===== config.mk =====
export PLATFORM = ihp-sg13g2
export DESIGN_NAME = seq_generator
export DESIGN_NICKNAME = d
export VERILOG_FILES = /design/src/rtl/seq_gen_pkg.sv /design/src/rtl/seq_run_tracker.sv /design/src/rtl/seq_generator.sv
export SDC_FILE = /design/constraint.sdc
export NUM_CORES = 1
export LEC_CHECK = 0
export BUFFER_PORTS_ARGS = -buffer_cell sg13g2_buf_4
export CAP_MARGIN = 5
export CORE_AREA = 17 17 80 83
export DETAILED_ROUTE_END_ITERATION = 16
export DIE_AREA = 0 0 97 100
export GPL_TIMING_DRIVEN = 0
export SYNTH_ARGS = -nofsm -noshare
export SYNTH_HDL_FRONTEND = slang
export SYNTH_SLANG_ARGS = --single-unit

===== constraint.sdc =====
create_clock -name clk_i -period 1.15 [get_ports clk_i]
set_input_delay 0.23 -clock clk_i [delete_from_list [all_inputs] [get_ports clk_i]]
set_output_delay 0.23 -clock clk_i [all_outputs]
set_load 0.01 [all_outputs]

===== src/rtl/seq_gen_pkg.sv =====
// Shared types and defaults for the serial pattern generator.
// Optional bit stuffing is enabled by defining SEQ_GEN_STUFF_EN.
package seq_gen_pkg;

  // One-hot state encoding, same style as the run detector on the far end.
  typedef enum logic [2:0] {
    IDLE  = 3'b001,
    SHIFT = 3'b010,
    STUFF = 3'b100
  } st_t;

  localparam int WIDTH_DEF   = 8;
  localparam int RUN_MAX_DEF = 3;

endpackage


===== src/rtl/seq_run_tracker.sv =====
// Tracks the run length of identical line bits (payload and stuff bits alike)
// and requests a stuff bit once the run reaches RUN_MAX.
// Only instantiated when SEQ_GEN_STUFF_EN is defined.
module seq_run_tracker
  import seq_gen_pkg::*;
#(
  parameter int RUN_MAX = RUN_MAX_DEF
) (
  input  logic clk_i,
  input  logic rst_i,
  input  logic emit_i,      // a line bit is being launched this edge
  input  logic bit_i,       // value of that line bit
  output logic stuff_req_o  // the bit now on the line completed a full run
);

  localparam int               RUN_W   = $clog2(RUN_MAX + 1);
  localparam logic [RUN_W-1:0] RUN_LIM = RUN_W'(RUN_MAX);
  localparam logic [RUN_W-1:0] RUN_ONE = RUN_W'(1);

  logic [RUN_W-1:0] run_q, run_d;
  logic             last_q, last_d;

  // Next run length: extend on a repeated bit, restart at 1 on a change, clear on idle.
  always_comb begin
    run_d  = {RUN_W{1'b0}};
    last_d = last_q;
    if (emit_i) begin
      last_d = bit_i;
      if ((run_q != {RUN_W{1'b0}}) && (bit_i == last_q)) begin
        if (run_q == RUN_LIM) begin
          run_d = RUN_LIM;
        end else begin
          run_d = run_q + RUN_ONE;
        end
      end else begin
        run_d = RUN_ONE;
      end
    end else begin
      run_d  = {RUN_W{1'b0}};
      last_d = last_q;
    end
  end

  // Run length and last line bit registers.
  always_ff @(posedge clk_i) begin
    if (rst_i) begin
      run_q  <= {RUN_W{1'b0}};
      last_q <= 1'b0;
    end else begin
      run_q  <= run_d;
      last_q <= last_d;
    end
  end

  assign stuff_req_o = (run_q == RUN_LIM);

endmodule


===== src/rtl/seq_generator.sv =====
// Serial bit-stream transmitter: accepts WIDTH-bit words over valid/ready and
// shifts them out one line bit per cycle with a bit strobe.
// Define SEQ_GEN_STUFF_EN to insert complement stuff bits that cap runs of
// identical line bits at RUN_MAX.
module seq_generator
  import seq_gen_pkg::*;
#(
  parameter int WIDTH     = WIDTH_DEF,
  parameter bit MSB_FIRST = 1'b1,
  parameter int RUN_MAX   = RUN_MAX_DEF
) (
  input  logic             clk_i,
  input  logic             rst_i,
  input  logic [WIDTH-1:0] data_i,
  input  logic             valid_i,
  output logic             ready_o,
  output logic             bit_o,
  output logic             bit_valid_o,
  output logic             stuffed_o,
  output logic             done_o,
  output logic             busy_o
);

  localparam int               CNT_W    = $clog2(WIDTH + 1);
  localparam logic [CNT_W-1:0] CNT_LAST = CNT_W'(WIDTH - 1);
  localparam logic [CNT_W-1:0] CNT_SAT  = CNT_W'(WIDTH);
  localparam logic [CNT_W-1:0] CNT_ONE  = CNT_W'(1);

  // Elaboration-time parameter sanity region; intentionally holds no logic.
  if (!((WIDTH >= 2) && (RUN_MAX >= 1))) begin : g_bad_cfg
  end

  st_t              state_q, state_d;
  logic [WIDTH-1:0] shreg_q, shreg_d;     // payload bits not yet on the line
  logic [CNT_W-1:0] bit_cnt_q, bit_cnt_d; // index of the payload bit on the line
  logic             bit_q, bit_d;
  logic             bit_valid_q, bit_valid_d;
  logic             stuffed_q, stuffed_d;
  logic             stuff_req;
  logic             last_payload;
  logic             accept;
  logic             do_load, do_next;

  // Line order selects which end of the word leaves first.
  function automatic logic first_bit(input logic [WIDTH-1:0] w);
    logic b;
    if (MSB_FIRST) begin
      b = w[WIDTH-1];
    end else begin
      b = w[0];
    end
    return b;
  endfunction

  function automatic logic [WIDTH-1:0] shift_out(input logic [WIDTH-1:0] w);
    logic [WIDTH-1:0] r;
    if (MSB_FIRST) begin
      r = {w[WIDTH-2:0], 1'b0};
    end else begin
      r = {1'b0, w[WIDTH-1:1]};
    end
    return r;
  endfunction

`ifdef SEQ_GEN_STUFF_EN
  seq_run_tracker #(
    .RUN_MAX (RUN_MAX)
  ) u_run (
    .clk_i       (clk_i),
    .rst_i       (rst_i),
    .emit_i      (bit_valid_d),
    .bit_i       (bit_d),
    .stuff_req_o (stuff_req)
  );
  assign stuffed_o = stuffed_q;
`else
  assign stuff_req = 1'b0;
  assign stuffed_o = 1'b0;
`endif

  assign last_payload = (bit_cnt_q == CNT_LAST);
  // Last line cycle of the word: final payload bit with no stuff behind it, or the trailing stuff bit.
  assign done_o  = ((state_q == SHIFT) && last_payload && !stuff_req) ||
                   ((state_q == STUFF) && last_payload);
  assign ready_o = (state_q == IDLE) || done_o;
  assign accept  = valid_i && ready_o;
  assign busy_o  = (state_q != IDLE);
  assign bit_o       = bit_q;
  assign bit_valid_o = bit_valid_q;

  // Next-state logic: choose between loading a word, sending the next payload bit, stuffing, or idling.
  always_comb begin
    state_d     = state_q;
    shreg_d     = shreg_q;
    bit_cnt_d   = bit_cnt_q;
    bit_d       = 1'b0;
    bit_valid_d = 1'b0;
    stuffed_d   = 1'b0;
    do_load     = 1'b0;
    do_next     = 1'b0;
    case (state_q)
      IDLE: begin
        if (accept) begin
          do_load = 1'b1;
        end else begin
          state_d = IDLE;
        end
      end
      SHIFT: begin
`ifdef SEQ_GEN_STUFF_EN
        if (stuff_req) begin
          state_d     = STUFF;
          bit_d       = ~bit_q;
          bit_valid_d = 1'b1;
          stuffed_d   = 1'b1;
        end else
`endif
        if (last_payload) begin
          if (accept) begin
            do_load = 1'b1;
          end else begin
            state_d = IDLE;
          end
        end else begin
          do_next = 1'b1;
        end
      end
`ifdef SEQ_GEN_STUFF_EN
      STUFF: begin
        if (last_payload) begin
          if (accept) begin
            do_load = 1'b1;
          end else begin
            state_d = IDLE;
          end
        end else begin
          do_next = 1'b1;
        end
      end
`endif
      default: begin
        state_d = IDLE;
      end
    endcase

    if (do_load) begin
      state_d     = SHIFT;
      shreg_d     = shift_out(data_i);
      bit_d       = first_bit(data_i);
      bit_valid_d = 1'b1;
      bit_cnt_d   = {CNT_W{1'b0}};
    end else if (do_next) begin
      state_d     = SHIFT;
      shreg_d     = shift_out(shreg_q);
      bit_d       = first_bit(shreg_q);
      bit_valid_d = 1'b1;
      if (bit_cnt_q == CNT_SAT) begin
        bit_cnt_d = CNT_SAT;
      end else begin
        bit_cnt_d = bit_cnt_q + CNT_ONE;
      end
    end else begin
      bit_cnt_d = bit_cnt_q;
    end
  end

  // State, datapath and registered line outputs; reset discards any word in flight.
  always_ff @(posedge clk_i) begin
    if (rst_i) begin
      state_q     <= IDLE;
      shreg_q     <= {WIDTH{1'b0}};
      bit_cnt_q   <= {CNT_W{1'b0}};
      bit_q       <= 1'b0;
      bit_valid_q <= 1'b0;
      stuffed_q   <= 1'b0;
    end else begin
      state_q     <= state_d;
      shreg_q     <= shreg_d;
      bit_cnt_q   <= bit_cnt_d;
      bit_q       <= bit_d;
      bit_valid_q <= bit_valid_d;
      stuffed_q   <= stuffed_d;
    end
  end

endmodule


==> Word level (Yosys, flattened, before mapping) <==
Index checks and enable logic that the tools add are counted.
{ "op_classes": {"addsub": 1, "eq_ne": 8, "n_mux": 17, "n_reduce_logical": 8} }
{ "ops": {"columns": ["op", "n"], "rows": [
  ["two-way mux 8 bit", 2],
  ["two-way mux 1 bit", 8],
  ["two-way mux 3 bit", 2],
  ["one-hot mux 3 bit (2 select lines)", 1],
  ["adder 4 x 1 -> 4 bit, second input constant", 1],
  ["equality test 4 x 3 -> 1 bit, second input constant", 1],
  ["equality test 4 bit, second input constant", 1],
  ["two-way mux 2 bit", 2],
  ["two-way mux 4 bit", 1],
  ["!= test 4 bit, second input constant", 1],
  ["equality test 3 x 1 -> 1 bit, second input constant", 1],
  ["equality test 3 x 2 -> 1 bit, second input constant", 1],
  ["equality test 3 bit, second input constant", 1],
  ["logical AND 1 bit", 3],
  ["!= test 3 x 1 -> 1 bit, second input constant", 1],
  ["OR reduction 3 bit", 1],
  ["logical OR 1 bit", 2],
  ["!= test 2 bit, second input constant", 1],
  ["one-hot mux 1 bit (2 select lines)", 1],
  ["nonzero test 2 bit", 1],
  ["OR reduction 2 bit", 1]
]} }
{ "word_totals": {"ff_bits": 16, "input_bits": 11, "out_inout_bits": 6, "word_cells": 40} }

==> Depth between registers and ports, before layout <==
Gate-level depths: netlist of the first run.
{ "logic_depth": {"depth_word": 10, "ltp_mapped": 6, "mapped_depth_nobuf": 5} }

==> Least setup slack after synthesis of the first run <==
Ideal clock, no wire load.
{ "synth_timing": {"path_kind": "register -> register", "from": "reg bit_cnt_q[1]", "to": "reg shreg_q[2]", "setup_ns": 0.131, "arrival_ns": 0.870, "required_ns": 1.019, "setup_slack_ns": 0.149, "stages_incl_launch_ff": 6, "path_buffers": 1, "period_less_slack_ns": 1.001, "path_cell_list": "dfrbpq_1 -> nand3b_1 -> o21ai_1 -> and2_1 -> buf_8 -> a221oi_1"} }
{ "synth_between": {"elab_chain_cells": 9, "elab_cells_between_ends": 13, "classes_between": "1 x eq/ne; 6 x mux; 6 x reduce/logical"} }
{ "synth_lines": {"columns": ["element", "line_no", "source"], "rows": [
  ["start, declared", "seq_generator.sv:35", "logic [CNT_W-1:0] bit_cnt_q, bit_cnt_d;"],
  ["start signal, assigned", "seq_generator.sv:172", "bit_cnt_q <= {CNT_W{1'b0}};"],
  ["start signal, assigned", "seq_generator.sv:179", "bit_cnt_q <= bit_cnt_d;"],
  ["equality test 4 x 3 -> 1 bit (*)", "seq_generator.sv:81", "assign last_payload = (bit_cnt_q == CNT_LAST);"],
  ["logical AND 1 bit, on equally long branches", "seq_generator.sv:83, seq_generator.sv:84", null],
  ["logical OR 1 bit (*)", "seq_generator.sv:83", "assign done_o = ((state_q == SHIFT) && last_payload && !stuff_req) ||"],
  ["logical OR 1 bit (*)", "seq_generator.sv:85", "assign ready_o = (state_q == IDLE) || done_o;"],
  ["net ready_o", "seq_generator.sv:16", "output logic ready_o,"],
  ["logical AND 1 bit (*)", "seq_generator.sv:86", "assign accept = valid_i && ready_o;"],
  ["two-way mux 1 bit (*)", "seq_generator.sv:103, seq_generator.sv:119", null],
  ["two-way mux 1 bit", "seq_generator.sv:118", "if (last_payload) begin"],
  ["one-hot mux 1 bit (2 select lines) (*)", "seq_generator.sv:101", "case (state_q)"],
  ["two-way mux 8 bit / nonzero test 2 bit (equally long branches)", null, null],
  ["end signal, assigned", "seq_generator.sv:171", "shreg_q <= {WIDTH{1'b0}};"],
  ["end signal, assigned", "seq_generator.sv:178", "shreg_q <= shreg_d;"],
  ["end, declared", "seq_generator.sv:34", "logic [WIDTH-1:0] shreg_q, shreg_d;"]
]} }
Mark *: on every way through the listed nets, which the timed path passes. The rest lies on a longest branch.
A chain may end at the register's enable or synchronous reset.

==> Final worst setup path of the first run <==
{ "layout_timing": {"from": "reg bit_cnt_q[1]", "to": "out ready_o"} }
{ "layout_between": {"elab_chain_cells": 4, "elab_cells_between_ends": 5, "classes_between": "1 x eq/ne; 4 x reduce/logical"} }
{ "layout_lines": {"columns": ["element", "line_no"], "rows": [
  ["equality test 4 x 3 -> 1 bit (*)", "seq_generator.sv:81"],
  ["logical AND 1 bit, on equally long branches", "seq_generator.sv:83, seq_generator.sv:84"],
  ["logical OR 1 bit (*)", "seq_generator.sv:83"],
  ["logical OR 1 bit (*)", "seq_generator.sv:85"],
  ["end, declared", "seq_generator.sv:16"]
]} }
Mark *: on every way between the ends. The rest lies on a longest branch, timed or not.

==> results.txt, run 1 <==
The setup TNS after final layout is 0 ns. The portion of netlist area occupied by mux cells came out at 0. For this run, the number of Yosys warnings is 1. The remaining antenna violation count after routing is 0. At the pin with the least slew margin, the transition time is 0.1435 ns. STA classifies the critical path endpoint as a primary output. After detailed routing, the number of remaining DRC violations is 0. The vias per cell came out at just over 5. The area fraction in compound gates after synthesis came out at 0.1650. Buffers placed on the I/O ports in this run total 15.

The signal on the critical path passes through nand3b_1, o21ai_1, buf_2, buf_8. The y dimension of the die is around 100 microns. For this run, the top clock speed supported by timing is between 900 and 1000 MHz. The run finished with clean final reports. STA classifies the critical path startpoint as a register. The via count of the first global-routing pass came out at between 600 and 700. The headroom to the max-slew limit came out at 0.9428.

The final setup violation count is 0. The number of buffers inserted for hold repair after clock tree synthesis came out at 0. The peak supply drop came out at 0.003200 V. The total CTS buffers came out at 3. The layout net count is between 100 and 150. CTS built an H-tree with a depth of 1.

The first global-routing pass estimated between 3 and 4 mm of wire. The hold violation count in the final report came out at 0. The total routed wirelength came out at approximately 2.4 mm.

The number of antenna violations at the first check in global routing came out at 0. Of all nets on the critical path, the largest fanout is 7. The netlist uses 23 different library cells.

In this run the count of I/O pins placed on the die edge is 17. The number of tap cells inserted is 0. The placed standard-cell area came out at about 0.0016 sq mm. Wire segments on Metal3 add up to ~1.1 mm in the final route. The Metal2 capacity usage during global routing came out at 0.09590. The fraction of Metal3 tracks used by global routing is 0.06229. The standard cell core area came out at between 0.003 and 0.004 sq mm. The number of max-fanout violations in the final report came to 0. The synthesized design spends more area on one cell type than any other, namely sg13g2_dfrbpq_1.

The detailed-routing wirelength on Metal2 is around 1.3 mm. The final-report max-slew violation count came to 0. The shortest period the worst path allows is roughly 1.1 ns. The clock transition at the registers of the reported paths is ~0.080 ns. The main flop type after synthesis is sg13g2_dfrbpq_1. The setup path with the least slack is of type register to primary output. The initial core utilization is 0.3438. The critical path buffer and inverter count is 2. At the end of routability-driven placement, the weighted congestion stood at roughly 0.47.

The number of clock sinks seen by CTS came out at 14. The count of vias placed by the detailed router came out at ~630. The largest net degree at the start of global routing came out at 9. The required arrival time at the worst endpoint is roughly 0.9 ns. The fraction of synthesized cell area in xor and xnor cells came out at 0. Dividing the final minimum period by the clock period gives 0.9554.

The number of inserted diodes came out at 0. The largest single stage delay on the critical path is 0.24 ns. The total congestion overflow came out at 0. The tool flagged a number of max-cap violations equal to 0. For this run, the detailed router's first-pass iteration total came to 2.

The standard-cell row count came out at 16. For this run, the register share of the synthesized area comes to 0.5287. In this run the horizontal extent of the chip is 97 microns. The largest individual stage delay along the critical path comes from the cell sg13g2_dfrbpq_2.

The number of cells produced by synthesis came out at 81. By area, the combinational part of the netlist is dominated by simple AND/OR/NAND/NOR gates. The type of the worst min-delay path is input pin to register. The global routing stage identified its most utilized layer as Metal2. The tree is rooted in a sg13g2_buf_2. The number of violations reported at the end of detailed-routing iteration 0 came out at just over 60. In the global route stage, Metal4 resource usage came out at 0. Of the post-synthesis cell area, the dominant cell type holds 0.5287. The average wire per standard cell came out at 19.15 microns. The clock tree from TritonCTS is done.

The floorplan step defined a die boundary enclosing slightly below 0.01 sq mm. Detailed routing placed a total of 0 microns of wire on Metal4. Synthesis inferred 14 register bits. The ratio of total power to cell area is roughly 550 mW/mm^2. The total track usage came out at 0.03833. The area growth from synthesis to layout is 35.80%. The leakage power of the design is 133.4 nW. The clock latency reported for the late side of the worst-skew pair came out at approximately 0.17 ns.

Across the routed clock network, the largest skew measured is between 0.003 and 0.004 ns. The kind of cell adding the most delay to the critical path is flip-flops. Of the total synthesized cell area, the portion taken by AND, OR, NAND and NOR gates is 0.1986. The half-perimeter wire length after detailed placement is between 1.5 and 2 mm.

The summed instance area of the synthesized netlist is between 0.001 and 0.0015 sq mm. The maximum buffer depth of the clock tree came out at 2. The synthesized area per cell is ~16 sq um. At the worst endpoint, the arrival time is 0.87 ns.

By area the synthesized netlist is led by sg13g2_dfrbpq_1 53%, sg13g2_o21ai_1 7.0%, sg13g2_a221oi_1 6.7%. By count the netlist is led by 14 x sg13g2_dfrbpq_1, 14 x sg13g2_inv_1, 10 x sg13g2_o21ai_1, 6 x sg13g2_a221oi_1, 4 x sg13g2_a21oi_1. In the final layout, the share of cells above drive strength 1 is 0.2581. Setup repair after global routing could not meet its margin everywhere. The post-route cell area came out at 0.001762 sq mm.
[path summary, 6_finish.rpt]
check                                  start      endpoint  slack [ns]  cells past startpoint
worst max register to register  bit_cnt_q[3]    shreg_q[6]        0.11                      7
worst max-delay path            bit_cnt_q[1]       ready_o        0.05                      4
worst min-delay path                   rst_i  bit_cnt_q[1]        0.19                      2
worst min register to register    shreg_q[4]    shreg_q[4]        0.31                      2
[cells by family (layout without fill, tap and decap cells)]
| logic type | Yosys count | in the layout |
|---|---|---|
| AND/OR/NAND/NOR | 27 | 27 |
| AO/OA/AOI/OAI | 20 | 20 |
| buffers and inverters | 18 | 48 |
| flip-flops | 14 | 14 |
| other | 2 | 15 |
[sequential cells by signal, summed over array words and instances (netlist names)]
register	count
bit_cnt_q	4
shreg_q	7
bit_o	1
state_q	2
[where the power goes]
group          switching [mW]  total, mW  internal (mW)
Clock                  0.0953      0.148         0.0527
Sequential            0.00970      0.698          0.688
Combinational          0.0551      0.123         0.0674
[cell type report]
type	instances	area (sq um)
Buffer	4	48.99
Multi-Input combinational cell	47	471.7
Tie cell	15	108.9
Fill cell	234	2012
Timing Repair Buffer	27	332.0
Inverter	14	76.20
Clock buffer	3	27.22
Sequential cell	14	696.7
[layer usage]
layer,part of all wire,vias to the layer above
Metal5,0,-
Metal2,0.53,274
Metal3,0.47,0
Metal4,0,0
Metal1,-,358
[per-stage QoR]
stage	total power, mW	hold WS (ns)	utilization	worst slack (ns)	std cells
floorplan	0.7674	0.2724	-	0.1487	94
global placement	0.8155	0.2911	0.4264	0.09925	109
detailed placement	0.8202	0.2966	0.4322	-0.1406	112
CTS	0.9660	0.1809	0.4510	0.01128	120
global route	1.009	0.1790	0.4668	-0.03313	124
finish	0.9685	0.1894	0.4668	0.05129	124
[worst reg2reg max path: stages (launching register included)]
cell and delay, ns:
sg13g2_dfrbpq_2 0.22, sg13g2_nand2b_1 0.10, sg13g2_o21ai_1 0.10, sg13g2_buf_2 0.10, sg13g2_buf_4 0.11, sg13g2_and2_1 0.09, sg13g2_buf_2 0.12, sg13g2_a221oi_1 0.09
[placed cells by master, fill, tap and decap left out, types with 2 or more instances in the layout]
cell type	count
sg13g2_buf_2	7
sg13g2_nand3b_1	2
sg13g2_nand3_1	3
sg13g2_dfrbpq_2	6
sg13g2_buf_1	9
sg13g2_tiehi	14
sg13g2_nand4_1	2
sg13g2_nor4_1	2
sg13g2_and2_1	3
sg13g2_a21oi_1	4
sg13g2_o21ai_1	10
sg13g2_a221oi_1	6
sg13g2_nor2b_1	2
sg13g2_buf_4	16
sg13g2_inv_1	14
sg13g2_dfrbpq_1	8
sg13g2_buf_8	2
sg13g2_nor2_1	3
sg13g2_or2_1	2
sg13g2_nor3_1	2
sg13g2_nand2_1	3
[repair_timing]
action / 4_1_cts / 5_1_grt
setup endpoints to repair: 9 / 9
setup buffers: 5 / 4
gates resized for setup: 4 / 9
pin swaps: 3 / 3
Power figures use the tool's default switching activity.
==> inputs of run 2 (changes only) <==
Settings changed: PLACE_DENSITY set to 0.57.
==> results.txt, run 2 (synthesis results as in run 1) <==
The number of flip-flops in the largest register is 7 (unchanged). The clock transition at the registers of the reported paths was 0.08 ns (about the same). The worst-path maximum fanout is 3 (was 7). The clock latency reported for the late side of the worst-skew pair came out at 0.18 ns (was 0.17 ns).

The most common cell after layout, fill and taps aside is sg13g2_buf_4 (unchanged). The number of violations reported at the end of detailed-routing iteration 0 is 49 (was 62). The data arrival at the endpoint of the critical path came to 0.87 ns (about the same). The remaining antenna violation count after routing is 0 (unchanged). The number of tap cells inserted came out at 0 (unchanged). The number of antenna violations at the first check in global routing came to 0 (unchanged). The Metal2 capacity usage during global routing came to 0.1028 (was 0.09590). The standard cell core area was 0.003774 sq mm (unchanged). The startpoint of the most critical register-to-register path is state_q[0] (was bit_cnt_q[3]). The area of the multi-input gates is 486.3 sq um (was 471.7 sq um). The setup slack of the most critical reg-to-reg path came out at 0.08 ns (was 0.11 ns). The layout net count came out at 136 (was 137). The number of inserted diodes was 0 (unchanged). The average wire per standard cell is 20.16 microns (was 19.15 microns). Top Registers: shreg_q: 7 flops, bit_cnt_q: 4 flops, state_q: 2 flops (unchanged). The hold violation count in the final report is 0 (unchanged). The critical path class is register to primary output (unchanged). The peak supply drop was 0.002132 V (was 0.003200 V). The number of buffers inserted for hold repair after clock tree synthesis came to 0 (unchanged). The total congestion overflow is 0 (unchanged). The number of clock sinks seen by CTS is 14 (unchanged).

The terminating pin of the worst hold path is bit_cnt_q[1] (unchanged). The element type at the critical path start was a register (unchanged). The footprint of the flip-flops and latches came out at 696.7 sq um (unchanged). The via count of the first global-routing pass was 609 (was 677). The filler cell count in the final layout is 247 (was 234). The standard-cell row count is 16 (unchanged). The period utilization is 0.9589 (was 0.9554). The path depth of the worst reg2reg path was 7 (unchanged).

The final estimated routing congestion in global placement is 0.4670 (was 0.4741). The total track usage came out at 0.03889 (was 0.03833). The biggest cell delay along the critical path is 0.21 ns (was 0.24 ns). The required arrival time at the worst endpoint is 0.92 ns (about the same). The maximum level of the CTS H-tree is 1 (unchanged). The final-layout worst hold slack was 0.1790 ns (was 0.1894 ns). The beginning of the worst hold path is rst_i (unchanged). The total CTS buffers is 3 (unchanged).

The maximum frequency from static timing analysis came to 906.8 MHz (was 910.2 MHz). Unrepaired setup endpoints after global routing: yes (unchanged). The total routed wirelength was 2.480 mm (was 2.375 mm).

The transition time at the pin with the least slew margin came to 0.1745 ns (was 0.1435 ns). Commonest cells after routing, fill and taps aside: 16 x sg13g2_buf_4, 14 x sg13g2_inv_1, 14 x sg13g2_tiehi, 10 x sg13g2_o21ai_1, 8 x sg13g2_dfrbpq_1 (was 16 x sg13g2_buf_4, 14 x sg13g2_inv_1, 14 x sg13g2_tiehi, 10 x sg13g2_o21ai_1, 9 x sg13g2_buf_1). The leakage power of the design is 129.8 nW (was 133.4 nW).

The half-perimeter wire length after detailed placement is 1.770 mm (was 1.804 mm). The vias per cell came out at 5.276 (was 5.097). The final setup skew came out at 0.001857 ns (was 0.003041 ns).

The maximum buffer depth of the clock tree is 2 (unchanged). The number of top-level pins is 17 (unchanged). The count of vias placed by the detailed router is 649 (was 632). The pre-CTS setup slack is -0.1547 ns (was -0.1406 ns).

Status: finished, final reports clean (unchanged). The endpoint kind of the worst setup timing path is a primary output (unchanged). The final cell count without fillers is 123 (was 124).

The standard cell with the maximum stage delay on the critical path is sg13g2_dfrbpq_2 (unchanged). The count of unresolved DRC violations after routing was 0 (unchanged). The setup TNS after final layout was 0 ns (unchanged). The Metal4 global-route usage was 0 (unchanged). The top register by number of flip-flops is shreg_q (unchanged). The die boundary width came out at 97 microns (unchanged). The clock tree from TritonCTS is done (unchanged). The endpoint of the worst-slack reg-to-reg timing path is shreg_q[3] (was shreg_q[6]). The largest net degree at the start of global routing came out at 9 (unchanged). The shortest period the worst path allows came out at 1.103 ns (was 1.099 ns).

List of cells traversed by the critical path: nand3b_1, o21ai_1, buf_2, buf_8 (unchanged). The ratio of total power to cell area was 554.0 mW/mm^2 (was 549.8 mW/mm^2). The count of cells along the worst hold path came out at 2 (unchanged). The die area came out at 0.009700 sq mm (unchanged).

The max-capacitance violation count is 0 (unchanged). The number of max-fanout violations in the final report was 0 (unchanged). The clock root buffer is sg13g2_buf_2 (unchanged). The headroom to the max-slew limit is 0.9304 (was 0.9428). The count of buffers inserted at the top-level ports is 15 (unchanged).

The fraction of Metal3 tracks used by global routing came to 0.05925 (was 0.06229). The placed cell count is 112 (unchanged). The area growth from synthesis to layout came out at 37.62% (was 35.80%).

The initial core utilization came out at 0.3438 (unchanged). The y dimension of the die was 100 microns (unchanged). The final-report max-slew violation count is 0 (unchanged).

The fraction of final layout cells sized beyond drive strength 1 is 0.2846 (was 0.2581). The global-route wire length before repair is 3.880 mm (was 3.981 mm). The final setup violation count came to 0 (unchanged).

The number of detailed-route iterations in the first pass came to 4 (was 2). The type of the worst min-delay path is input pin to register (unchanged). The peak-usage layer in the global routing report is Metal2 (unchanged). The setup slack of the critical path after layout came out at 0.04725 ns (was 0.05129 ns).
run 2: report_power, final:
part / switching (mW) / internal (mW)
Clock: 0.104 / 0.0529
Combinational: 0.0595 / 0.0756
Sequential: 0.0102 / 0.687
Total: 0.173 / 0.816
run 2: worst max path at each step:
stage / start / to / slack (ns) / depth (start not counted)
2_1_floorplan: bit_cnt_q[1] / shreg_q[2] / 0.15 / 5
3_3_place_gp: bit_cnt_q[1] / shreg_q[4] / 0.08 / 5
3_5_place_dp: bit_cnt_q[1] / shreg_q[3] / -0.15 / 6
4_1_cts: bit_cnt_q[3] / shreg_q[4] / 0.006 / 7
5_1_grt: state_q[0] / ready_o / -0.05 / 4
6_report: state_q[0] / ready_o / 0.05 / 4
run 2: critical path, delay by kind of cell (launching register included):
| kind | cells | cell delay (ns) |
|---|---|---|
| flops | 1 | 0.21 |
| compound gates | 1 | 0.14 |
| simple gates | 1 | 0.16 |
| buf+inv | 2 | 0.18 |
run 2: per-layer routing:
metal   vias to the layer above  wire length, microns
Metal5                        -                     0
Metal4                        0                     9
Metal3                        4                  1114
Metal2                      289                  1356
Metal1                      356                     -
run 2: area by class of cell:
type	instances	share of cell area
plain buffers	4	0.03049
clock buffers	3	0.01524
inverters	14	0.04268
multi-input cells	47	0.2724
flip-flops and latches	14	0.3902
tie cells	15	0.06098
repair buffers	26	0.1880
run 2: repair_timing:
item,4_1_cts,5_1_grt
pin swaps,2,4
gates resized for setup,4,14
endpoints found under the setup margin,11,14
setup buffers,5,3
run 2: through the flow:
stage / util / cell area (sq um) / total power, mW
finish: 0.4731 / 1785 / 0.9890
global route: 0.4731 / 1785 / 1.032
detailed placement: 0.4322 / 1631 / 0.8220
global placement: 0.4264 / 1609 / 0.8173
CTS: 0.4510 / 1702 / 0.9756
floorplan: - / 1392 / 0.7674
==> inputs of run 3 (changes only) <==
Settings changed: MAX_ROUTING_LAYER set to Metal4.
==> results.txt, run 3 (synthesis results as in run 1) <==
The die boundary width was 97 microns (unchanged). Status: finished, final reports clean (unchanged). The endpoint of the worst-slack reg-to-reg timing path is shreg_q[7] (was shreg_q[3]). The number of flip-flops in the largest register came out at 7 (unchanged). The vias per cell is 5.187 (was 5.276).

The count of unresolved DRC violations after routing is 0 (unchanged). The standard-cell row count came out at 16 (unchanged). The number of clock sinks seen by CTS came out at 14 (unchanged). The largest net degree at the start of global routing came out at 9 (unchanged). The top register by number of flip-flops is shreg_q (unchanged). The final estimated routing congestion in global placement was 0.5750 (was 0.4670). The die area came out at 0.009700 sq mm (unchanged). The max-capacitance violation count came to 0 (unchanged). Commonest cells after routing, fill and taps aside: 16 x sg13g2_buf_4, 14 x sg13g2_inv_1, 14 x sg13g2_tiehi, 10 x sg13g2_o21ai_1, 8 x sg13g2_dfrbpq_1 (unchanged). The critical path class is register to primary output (unchanged). The element type at the critical path start is a register (unchanged). The maximum buffer depth of the clock tree is 2 (unchanged).

The fraction of final layout cells sized beyond drive strength 1 is 0.2846 (unchanged). The period utilization is 0.9548 (was 0.9589). The total track usage is 0.05480 (was 0.03889).

The number of antenna violations at the first check in global routing came to 0 (unchanged). The number of violations reported at the end of detailed-routing iteration 0 came to 59 (was 49). The standard cell with the maximum stage delay on the critical path is sg13g2_dfrbpq_2 (unchanged).

The total congestion overflow was 0 (unchanged). The number of tap cells inserted is 0 (unchanged). The global-route wire length before repair is 3.895 mm (was 3.880 mm). The final setup skew was 0.005694 ns (was 0.001857 ns). The worst setup path startpoint was state_q[0] (unchanged). The pre-CTS setup slack came out at -0.1547 ns (unchanged). The endpoint kind of the worst setup timing path is a primary output (unchanged).

The clock latency reported for the late side of the worst-skew pair is 0.18 ns (about the same). The final cell count without fillers is 123 (unchanged). The average wire per standard cell came out at 19.89 microns (was 20.16 microns). The total routed wirelength came out at 2.447 mm (was 2.480 mm).

The most common cell after layout, fill and taps aside is sg13g2_buf_4 (unchanged). The startpoint of the most critical register-to-register path is state_q[0] (unchanged). The final setup violation count is 0 (unchanged).

The leakage power of the design was 129.8 nW (unchanged). The via count of the first global-routing pass is 618 (was 609). The count of buffers inserted at the top-level ports is 15 (unchanged). The setup slack of the most critical reg-to-reg path came to 0.09 ns (was 0.08 ns). The clock root buffer is sg13g2_buf_2 (unchanged). The worst-path maximum fanout is 3 (unchanged). The final-layout worst hold slack came out at 0.1814 ns (was 0.1790 ns). The clock tree from TritonCTS is done (unchanged).

The number of max-fanout violations in the final report came out at 0 (unchanged). The area growth from synthesis to layout came to 37.62% (unchanged). The type of the worst min-delay path is input pin to register (unchanged). The maximum frequency from static timing analysis came out at 910.7 MHz (was 906.8 MHz). The ratio of total power to cell area was 553.8 mW/mm^2 (was 554.0 mW/mm^2). The initial core utilization came out at 0.3438 (unchanged). The half-perimeter wire length after detailed placement is 1.770 mm (unchanged). The final-report max-slew violation count is 0 (unchanged).

The worst setup path endpoint was ready_o (unchanged). The required arrival time at the worst endpoint is 0.92 ns (about the same). The path depth of the worst reg2reg path came out at 7 (unchanged). The maximum level of the CTS H-tree is 1 (unchanged). The hold violation count in the final report came out at 0 (unchanged). The layout net count is 136 (unchanged). The shortest period the worst path allows came out at 1.098 ns (was 1.103 ns). The biggest cell delay along the critical path is 0.21 ns (about the same). The placed cell count came to 112 (unchanged). The data arrival at the endpoint of the critical path came out at 0.87 ns (about the same).

The number of buffers inserted for hold repair after clock tree synthesis came to 0 (unchanged). The number of detailed-route iterations in the first pass was 4 (unchanged). The standard cell core area is 0.003774 sq mm (unchanged). The setup slack of the critical path after layout was 0.05195 ns (was 0.04725 ns). The peak supply drop came out at 0.002131 V (was 0.002132 V). The count of vias placed by the detailed router came to 638 (was 649).

The number of inserted diodes came out at 0 (unchanged). Top Registers: shreg_q: 7 flops, bit_cnt_q: 4 flops, state_q: 2 flops (unchanged). The transition time at the pin with the least slew margin came out at 0.1634 ns (was 0.1745 ns). The total CTS buffers came out at 3 (unchanged). The clock transition at the registers of the reported paths is 0.08 ns (about the same). The y dimension of the die was 100 microns (unchanged). List of cells traversed by the critical path: nand3b_1, o21ai_1, buf_2, buf_8 (unchanged). Unrepaired setup endpoints after global routing: yes (unchanged). The headroom to the max-slew limit is 0.9348 (was 0.9304). The number of top-level pins is 17 (unchanged). The remaining antenna violation count after routing came out at 0 (unchanged).
[run 3: stage by stage]
| step | setup TNS (ns) | utilization | power [mW] | instance area [sq um] |
|---|---|---|---|---|
| after floorplan | 0 | - | 0.7674 | 1392 |
| after global placement | 0 | 0.4264 | 0.8173 | 1609 |
| after detailed placement | -0.9678 | 0.4322 | 0.8220 | 1631 |
| after CTS | 0 | 0.4510 | 0.9756 | 1702 |
| after global routing | -0.09426 | 0.4731 | 1.032 | 1785 |
| final | 0 | 0.4731 | 0.9887 | 1785 |
[run 3: report_power, final]
group,total (mW),switching (mW),internal (mW)
Combinational,0.134,0.0588,0.0756
Sequential,0.697,0.0101,0.687
Clock,0.157,0.104,0.0529
Total,0.989,0.173,0.816
[run 3: critical path, delay by kind of cell, from the launching register on]
kind	cells	cell delay (ns)
flip-flops	1	0.21
buffers and inverters	2	0.18
AO/OA/AOI/OAI	1	0.14
AND/OR/NAND/NOR	1	0.16
[run 3: worst min-delay path by stage]
stage / start / depth (start not counted) / endpoint
floorplan: shreg_q[1] / 2 / shreg_q[1]
global placement: shreg_q[6] / 2 / shreg_q[6]
detailed placement: shreg_q[7] / 2 / shreg_q[7]
CTS: rst_i / 2 / bit_cnt_q[1]
global route: rst_i / 2 / bit_cnt_q[1]
finish: rst_i / 2 / bit_cnt_q[1]
[run 3: routing by layer]
metal	share of wire	wire, microns	vias to the layer above	GRT usage
Metal5	0	0	-	-
Metal4	0.0041	10	0	0
Metal3	0.47	1147	5	0.05925
Metal2	0.53	1289	276	0.1034
Metal1	-	-	357	-
[run 3: final cells by class]
type                    count  area [sq um]
plain buffers               4         54.43
flip-flops and latches     14         696.7
tie cells                  15         108.9
inverters                  14         76.20
fillers                   247          1989
multi-input cells          47         486.3
clock buffers               3         27.22
repair buffers             26         335.7
[run 3: timing repair]
item                       4_1_cts  5_1_grt
setup buffers                    5        3
gates resized for setup          4       13
setup endpoints to repair       11       14
pin swaps                        2        4
